<file path="config.mk">
export PLATFORM = ihp-sg13g2
export DESIGN_NAME = uart_rx_sipo_flat
export DESIGN_NICKNAME = d
export VERILOG_FILES = /design/src/rtl/uart_pkg.sv /design/src/rtl/uart_rx_sipo_if.sv /design/src/rtl/uart_rx_sync.sv /design/src/rtl/uart_rx_sipo.sv /design/src/flat_wrapper.sv
export SDC_FILE = /design/constraint.sdc
export NUM_CORES = 1
export LEC_CHECK = 0
export ABC_AREA = 1
export BUFFER_PORTS_ARGS = -buffer_cell sg13g2_buf_2
export CAP_MARGIN = 15
export CORE_ASPECT_RATIO = 0.75
export CORE_UTILIZATION = 50
export DETAILED_ROUTE_END_ITERATION = 16
export PLACE_DENSITY_LB_ADDON = 0.15
export SLEW_MARGIN = 20
export SYNTH_ARGS = -nofsm -noshare
export SYNTH_HDL_FRONTEND = slang
export SYNTH_SLANG_ARGS = --single-unit
export TNS_END_PERCENT = 10
</file>
<file path="constraint.sdc">
create_clock -name baud_clk -period 1.4 [get_ports baud_clk]
set_input_delay 0.07 -clock baud_clk [delete_from_list [all_inputs] [get_ports baud_clk]]
set_output_delay 0.07 -clock baud_clk [all_outputs]
set_load 0.03 [all_outputs]
</file>
<file path="src/rtl/uart_pkg.sv">
// Shared UART types: parity selection (common with the PISO transmitter) and receiver states.
package uart_pkg;

  typedef enum logic [1:0] {
    NOPARITY00 = 2'b00,
    ODD        = 2'b01,
    EVEN       = 2'b10,
    NOPARITY11 = 2'b11
  } parity_t;

  typedef enum logic [2:0] {
    IDLE,
    START,
    DATA,
    PARITY,
    STOP
  } rx_state_t;

  function automatic logic has_parity(parity_t t);
    return (t == ODD) || (t == EVEN);
  endfunction

  // ones_odd is the XOR over data bits and the received parity bit.
  function automatic logic parity_err(parity_t t, logic ones_odd);
    case (t)
      ODD:     return ~ones_odd;
      EVEN:    return ones_odd;
      default: return 1'b0;
    endcase
  endfunction

endpackage

</file>
<file path="src/rtl/uart_rx_sipo_if.sv">
// Line-side and host-side signals of the UART receiver.
interface uart_rx_sipo_if #(
  parameter int DATA_W = 8
);
  logic              data_rx;
  logic [1:0]        parity_type;
  logic [DATA_W-1:0] data_out;
  logic              active_flag;
  logic              done_flag;
  logic              parity_error;
  logic              framing_error;

  modport master (
    output data_rx, parity_type,
    input  data_out, active_flag, done_flag, parity_error, framing_error
  );

  modport slave (
    input  data_rx, parity_type,
    output data_out, active_flag, done_flag, parity_error, framing_error
  );
endinterface

</file>
<file path="src/rtl/uart_rx_sync.sv">
// Two-flop synchronizer for the serial line plus a falling-edge detector; all flops reset to idle (1).
module uart_rx_sync (
  input  logic clk,
  input  logic rst_n,
  input  logic d_i,
  output logic rx_s_o,
  output logic fall_o
);
  // sync_q[0]: metastability flop, sync_q[1]: rx_s, sync_q[2]: previous rx_s
  logic [2:0] sync_q;

  always_ff @(posedge clk or negedge rst_n) begin
    if (!rst_n) sync_q <= 3'b111;
    else        sync_q <= {sync_q[1:0], d_i};
  end

  assign rx_s_o = sync_q[1];
  assign fall_o = ~sync_q[1] & sync_q[2];
endmodule

</file>
<file path="src/rtl/uart_rx_sipo.sv">
// Oversampling UART receiver: start/data/optional parity/stop, mid-bit sampling, registered result + done pulse.
module uart_rx_sipo
  import uart_pkg::*;
#(
  parameter int OVERSAMPLE = 16,
  parameter int DATA_W     = 8
) (
  input  logic          baud_clk,
  input  logic          reset_n,
  uart_rx_sipo_if.slave bus
);
  localparam int TW = $clog2(OVERSAMPLE);
  localparam int BW = (DATA_W > 1) ? $clog2(DATA_W) : 1;
  localparam logic [TW-1:0] T_MID = TW'(OVERSAMPLE/2 - 1);
  localparam logic [TW-1:0] T_END = TW'(OVERSAMPLE - 1);
  localparam logic [BW-1:0] B_END = BW'(DATA_W - 1);

  logic rx_s, fall;

  uart_rx_sync u_sync (
    .clk    (baud_clk),
    .rst_n  (reset_n),
    .d_i    (bus.data_rx),
    .rx_s_o (rx_s),
    .fall_o (fall)
  );

  rx_state_t         state_q;
  parity_t           ptype_q;
  logic [TW-1:0]     tick_q;
  logic [BW-1:0]     bit_q;
  logic [DATA_W-1:0] shreg_q;
  logic [DATA_W-1:0] dout_q;
  logic              perr_q, perr_out_q, ferr_q, active_q, done_q;
  logic              perr_d;

  assign perr_d = parity_err(ptype_q, ^{shreg_q, rx_s});

  always_ff @(posedge baud_clk or negedge reset_n) begin
    if (!reset_n) begin
      state_q    <= IDLE;
      ptype_q    <= NOPARITY00;
      tick_q     <= '0;
      bit_q      <= '0;
      shreg_q    <= '0;
      dout_q     <= '0;
      perr_q     <= 1'b0;
      perr_out_q <= 1'b0;
      ferr_q     <= 1'b0;
      active_q   <= 1'b0;
      done_q     <= 1'b0;
    end else begin
      done_q <= 1'b0;
      case (state_q)
        IDLE: if (fall) begin
          state_q  <= START;
          tick_q   <= '0;
          bit_q    <= '0;
          perr_q   <= 1'b0;
          active_q <= 1'b1;
          ptype_q  <= parity_t'(bus.parity_type);
        end
        // A start bit that is high again at its midpoint is a glitch.
        START: if (tick_q == T_MID) begin
          tick_q <= '0;
          if (!rx_s) state_q <= DATA;
          else begin
            state_q  <= IDLE;
            active_q <= 1'b0;
          end
        end else tick_q <= tick_q + 1'b1;
        DATA: if (tick_q == T_END) begin
          tick_q  <= '0;
          shreg_q <= {rx_s, shreg_q[DATA_W-1:1]};
          bit_q   <= bit_q + 1'b1;
          if (bit_q == B_END) begin
            bit_q   <= '0;
            state_q <= has_parity(ptype_q) ? PARITY : STOP;
          end
        end else tick_q <= tick_q + 1'b1;
        PARITY: if (tick_q == T_END) begin
          tick_q  <= '0;
          perr_q  <= perr_d;
          state_q <= STOP;
        end else tick_q <= tick_q + 1'b1;
        // Leaving at mid stop bit lets a back-to-back start bit be caught.
        STOP: if (tick_q == T_END) begin
          tick_q     <= '0;
          dout_q     <= shreg_q;
          ferr_q     <= ~rx_s;
          perr_out_q <= perr_q;
          done_q     <= 1'b1;
          active_q   <= 1'b0;
          state_q    <= IDLE;
        end else tick_q <= tick_q + 1'b1;
        default: state_q <= IDLE;
      endcase
    end
  end

  assign bus.data_out      = dout_q;
  assign bus.active_flag   = active_q;
  assign bus.done_flag     = done_q;
  assign bus.parity_error  = perr_out_q;
  assign bus.framing_error = ferr_q;
endmodule

</file>
<file path="src/flat_wrapper.sv">
// flat-port wrapper written by rule: the top's interface ports become plain ports
module uart_rx_sipo_flat import uart_pkg::*;
#(
  parameter int OVERSAMPLE = 16,
  parameter int DATA_W     = 8
)
  (baud_clk, reset_n, bus_data_rx, bus_parity_type, bus_data_out, bus_active_flag, bus_done_flag, bus_parity_error, bus_framing_error);
  uart_rx_sipo_if #(.DATA_W(DATA_W)) bus_i ();
  input  logic baud_clk;
  input  logic reset_n;
  input wire logic [$bits(bus_i.data_rx)-1:0] bus_data_rx;
  input wire logic [$bits(bus_i.parity_type)-1:0] bus_parity_type;
  output wire logic [$bits(bus_i.data_out)-1:0] bus_data_out;
  output wire logic [$bits(bus_i.active_flag)-1:0] bus_active_flag;
  output wire logic [$bits(bus_i.done_flag)-1:0] bus_done_flag;
  output wire logic [$bits(bus_i.parity_error)-1:0] bus_parity_error;
  output wire logic [$bits(bus_i.framing_error)-1:0] bus_framing_error;
  assign bus_i.data_rx = bus_data_rx;
  assign bus_i.parity_type = bus_parity_type;
  assign bus_data_out = bus_i.data_out;
  assign bus_active_flag = bus_i.active_flag;
  assign bus_done_flag = bus_i.done_flag;
  assign bus_parity_error = bus_i.parity_error;
  assign bus_framing_error = bus_i.framing_error;
  uart_rx_sipo #(.OVERSAMPLE(OVERSAMPLE), .DATA_W(DATA_W)) u_core (.baud_clk(baud_clk), .reset_n(reset_n), .bus(bus_i));
endmodule
</file>
== Yosys cells after proc, flatten, opt, wreduce, memory -nomap -nowiden ==
Index checks and enable logic that the tools add are counted.

* Bits in registers: 36
* Output and inout bits: 12
* Input bits: 5
* Logic and storage cells: 77

* Equal/unequal tests: 16
* $add $sub $neg: 2
* Reductions and logical operators: 16
* Bitwise operators: 3
* Muxes and demuxes: 28

{| class="wikitable"
|+ Operators by type and width
! cell !! number
|-
| two-way mux 3 bit || 10
|-
| one-hot mux 3 bit (5 select lines) || 1
|-
| two-way mux 4 bit || 3
|-
| != test 2 x 1 -> 1 bit, second input constant || 6
|-
| one-hot mux 4 bit (3 select lines) || 1
|-
| parity 9 bit || 1
|-
| two-way mux 1 bit || 8
|-
| AND reduction 2 bit || 4
|-
| == test 3 x 2 -> 1 bit, second input constant || 2
|-
| == test 3 bit, second input constant || 2
|-
| one-hot mux 3 bit (2 select lines) || 1
|-
| AND reduction 3 bit || 2
|-
| AND reduction 6 bit || 1
|-
| nonzero test 3 bit || 2
|-
| AND reduction 5 bit || 1
|-
| adder 4 x 1 -> 4 bit, second input constant || 1
|-
| == test 4 x 3 -> 1 bit, second input constant || 1
|-
| == test 4 bit, second input constant || 1
|-
| one-hot mux 1 bit (2 select lines) || 2
|-
| nonzero test 2 bit || 2
|-
| adder 3 x 1 -> 3 bit, second input constant || 1
|-
| == test 3 x 1 -> 1 bit, second input constant || 1
|-
| zero test 3 bit || 1
|-
| one-hot mux 1 bit (3 select lines) || 1
|-
| 8 further kinds || 9
|}

== Longest topological paths before layout ==
* Depth after elaboration: 6
* Mapped depth: 11
* Mapped depth without buffers: 11

== Hierarchy ==
Synthesis repeated with hierarchy kept, for this count alone.

* Cell total of the unflattened synthesis: 189
* Area, all modules: 3,055.4 um^2

{| class="wikitable"
|+ Modules (own cells, without submodules)
! module !! seq. area each (um^2) !! area an instance (um^2) !! instances !! cells an instance
|-
| uart_rx_sipo || 1,616.6 || 2,881.2 || 1 || 183
|-
| uart_rx_sync || 147.0 || 174.2 || 1 || 6
|}

== Least setup slack after synthesis ==
No wires, ideal clock.

* Path kind: reg-to-reg
* Start: register u_core.tick_q[0]
* End: register u_core.bit_q[2]
* Library setup time: 122 ps
* Required time: 1,278 ps
* Stages on the path, launching flop included: 8
* Setup slack: 469 ps
* Buffers on the path: 0
* Data arrival time: 809 ps
* Clock period less this slack: 931 ps
* Cell sequence: dfrbpq_1 -> nand2_2 -> nor3_2 -> inv_4 -> nor2_2 -> nor2_2 -> a21oi_2 -> o21ai_1

* Cells in the longest elaborated chain, start to end: 3

{| class="wikitable"
|+ Ends and longest elaborated chain
! element !! line !! source
|-
| from (decl) || uart_rx_sipo.sv:30 || <nowiki>logic [TW-1:0] tick_q;</nowiki>
|-
| from (signal assigned) || uart_rx_sipo.sv:71 || <nowiki>end else tick_q <= tick_q + 1'b1;</nowiki>
|-
| from (signal assigned) || uart_rx_sipo.sv:80 || <nowiki>end else tick_q <= tick_q + 1'b1;</nowiki>
|-
| from (signal assigned) || uart_rx_sipo.sv:85 || <nowiki>end else tick_q <= tick_q + 1'b1;</nowiki>
|-
| == test 4 bit || uart_rx_sipo.sv:72 || <nowiki>DATA: if (tick_q == T_END) begin</nowiki>
|-
| != test 2 x 1 -> 1 bit (no source line) || - ||
|-
| AND reduction 3 bit (no source line) || - ||
|-
| to (signal assigned) || uart_rx_sipo.sv:75 || <nowiki>bit_q <= bit_q + 1'b1;</nowiki>
|-
| to (decl) || uart_rx_sipo.sv:31 || <nowiki>logic [BW-1:0] bit_q;</nowiki>
|}

No other way between the ends.
A chain may end at the register's enable or synchronous reset.

== Worst setup path in the final report ==
* Start: register u_core.state_q[2]
* End: register u_core.perr_q

* Cells in the longest elaborated chain, start to end: 3
* Elaborated cells between the ends (all ways): 7
* Those cells by class: eq/ne (3); mux (1); reduce/logical (3)

{| class="wikitable"
|+ Ends and longest elaborated chain
! element !! line !! source
|-
| from (decl) || uart_rx_sipo.sv:28 || <nowiki>rx_state_t state_q;</nowiki>
|-
| from (signal assigned) || uart_rx_sipo.sv:78 || <nowiki>state_q <= has_parity(ptype_q) ? PARITY : STOP;</nowiki>
|-
| == test 3 x 2 -> 1 bit / zero test 3 bit (equally long branches) || uart_rx_sipo.sv:54 || <nowiki>case (state_q)</nowiki>
|-
| != test 2 x 1 -> 1 bit (no source line) / nonzero test 2 bit (equally long branches) || - ||
|-
| AND reduction 3 bit (no source line) || - ||
|-
| to (signal assigned) || uart_rx_sipo.sv:83 || <nowiki>perr_q <= perr_d;</nowiki>
|-
| to (decl) || uart_rx_sipo.sv:34 || <nowiki>logic perr_q, perr_out_q, ferr_q, active_q, done_q;</nowiki>
|}

Parallel ways exist; a longest one is shown, timed or not.

==> metrics.cfg <==
[outcome]
status=completed

[placement]
place.gp.congestion=0.474
dpl.hpwl_um=3570
dpl_worst_slack_ns=0.275
portBuffers=16

[yosys]
synth-seq-area-share_pct=57.4
yosys.cell_types.count=23
netlist.area_leader.share_pct=57.4
ys_top_cells_by_area=dfrbpq_1 (57%), nand2_1 (8.5%), o21ai_1 (6.2%)
synth_area_um2=3070
synthCells=182
avgSynthCellArea_um2=16.9
ys_ff_latch=36
syn-num-nets=187
synth_warnings=1
yosys.area.top_type=dfrbpq_1

[clock_network]
path_clk_slew_ns=0.04
cts-buffers-inserted=9
postCtsSetupBuffers=0
root_buffer=buf_4
clock_path_buffers=2
cts_tree=built
cts.sinks=36
clk_latency_ns=0.22
cts_max_level=3

[critical_path]
cp-end-kind=register
critical-path-max-stage-delay_ns=0.26
path_common_cell=inv_1
path_cells=inv_1 > nand2_2 > nor3_2 > inv_1 > a22oi_1 > nand2b_1 > nand2_1
reg2reg_to=u_core.perr_q
start_kind=register
critPathKind=register to register
reg2reg_from=u_core.state_q[2]
worst_path_dominant_cell_family=simple AND/OR/NAND/NOR gates
cp_slowest_cell=nor3_2
crit_start=u_core.state_q[2]
required_ns=1.51
path_buf_inv=2
path_max_fanout=6
ff2ff_path_depth=7
rrSetupSlack_ns=0.26
cp.arrival_ns=1.24

[timing]
hold_viol_final=0
worstMarginPinSlew_ns=0.278
drv_fanout=0
slew_violations=0
fmax_mhz=879
fin_crit_sh_pct=81.3
rsz0062_at_grt=no
tns_ns=0
report.final.setup_viol=0
min_period_ns=1.14
slew_headroom_pct=88.9
timing.final.ws_setup_ns=0.262
hold_ws_ns=0.0405
skew_ns=0.00494

[cells_and_area]
areaGrowthSynthToFinish_pct=11.4
layout.nets=223
antennaDiodeCount=0
layout-drive-gt1-share_pct=20.0

[global_route]
grt_overflow=0
grt_pass1_vias=1351
grt_usage_pct=5.63
grt_pass1_wl_um=7890
antenna_found_initial=0
grt_max_degree=9

[floorplan]
dieArea_um2=12900
n_tap_cell=0
fp.coreArea_um2=5770
initial_core_util_pct=53.2
ios=17
rows=17
die_w_um=125
dieHeight_um=103

[power]
power_uw=2900
ir_worst_vdd_mv=6.97
powerDensity_nw_per_um2=848
p_leak_uw=0.161

[min_path]
worstHoldPathType=input pin to register
min-delay-start=bus_parity_type[1]
hold_end=u_core.ptype_q[1]
hold_depth=2

[drt]
drc=0
wl_metal4_um=175
ant_nets=0
drt-metal2-wl_um=2240
dr.pass1.iters=4
routed_via_density=5.71
vias=1256
post_drt_wl_per_cell_um=21.2
dr.max_layer_used=Metal4
wl_metal3_um=2240
drt_iter0_markers=78
routed_wl_um=4660

[flow_run]
maxCapViolCount=0

[worst max-delay path by stage]
stage	depth (start not counted)	end	slack [ns]
after CTS	7	u_core.perr_q	0.24
after global routing	7	u_core.perr_q	0.14
after detailed placement	7	u_core.perr_q	0.28
after global placement	7	u_core.perr_q	0.28
final	7	u_core.perr_q	0.26
after floorplan	7	u_core.bit_q[2]	0.47
[routing by layer]
metal | GRT usage (%) | up-vias
Metal1 | - | 685
Metal2 | 13.4 | 541
Metal3 | 9.50 | 30
Metal5 | 0 | -
Metal4 | 0.0736 | 0
[placed cells by master (no fill, tap or decap)]
master         synthesis  layout
nand2_1               36      36
nand3_1                7       7
xnor2_1                4       4
buf_2                  0      17
o21ai_1               21      21
nor3_1                 1       1
nor2b_1                3       3
nand2_2                4       4
buf_4                  1       9
a22oi_1                3       3
inv_1                 24      28
nor2_2                 6       6
nor2_1                10      10
inv_4                  2       2
nor3_2                 2       2
dlygate4sd3_1          0       1
a21oi_2                4       4
and2_1                 1       1
mux2_1                 4       4
nand2b_1               2       2
or2_1                  1       1
xor2_1                 2       2
buf_1                  0       9
dfrbpq_1              36      36
a21oi_1                7       7
[what timing repair did]
item,CTS,global route
endpoints found under the hold margin,1,0
setup endpoints to repair,0,0
resized for setup,0,0
hold buffers,1,0
[through the flow]
stage                     instance area [um^2]  utilization (%)  std cells
final                                     3420             59.3        220
after global routing                      3420             59.3        220
after CTS                                 3420             59.3        220
after detailed placement                  3250             56.4        206
after global placement                    3250             56.4        206
after floorplan                           3070                -        182
[synth_stat cells]
master and instances:
dfrbpq_1 36, nand2_1 36, inv_1 24, o21ai_1 21, nor2_1 10, a21oi_1 7, nand3_1 7, nor2_2 6
a21oi_2 4, mux2_1 4, nand2_2 4, xnor2_1 4, a22oi_1 3, nor2b_1 3, inv_4 2, nand2b_1 2
nor3_2 2, xor2_1 2, and2_1 1, buf_4 1, buf_8 1, nor3_1 1, or2_1 1
[area by class of cell]
class,count,area [um^2]
Clock inverter,4,21.8
Multi-Input combinational cell,118,1120
Sequential cell,36,1760
Fill cell,320,2350
Timing Repair Buffer,27,236
Clock buffer,9,131
Inverter,26,152
[power breakdown]
part	switching (uW)	internal, uW	total, uW
sequential	89.1	1680	1770
clock	230	244	474
combinational	407	248	655
[cell families after synthesis]
kind of cell	after synthesis	share of synthesized area [%]
xor+xnor	6	2.84
flops	36	57.4
simple gates	73	19.9
buf+inv	28	6.21
mux	4	2.36
compound gates	35	11.2
[sequential cells by signal, indices dropped and copies added (netlist names)]
name                      flops
u_core.shreg_q                8
u_core.state_q                3
u_core.ptype_q                2
u_core.bus.parity_error       1
u_core.bit_q                  3
u_core.u_sync.sync_q          3
u_core.bus.framing_error      1
u_core.bus.done_flag          1
u_core.tick_q                 4
u_core.bus.data_out           8
u_core.perr_q                 1
u_core.bus.active_flag        1
Power figures use the tool's default switching activity.
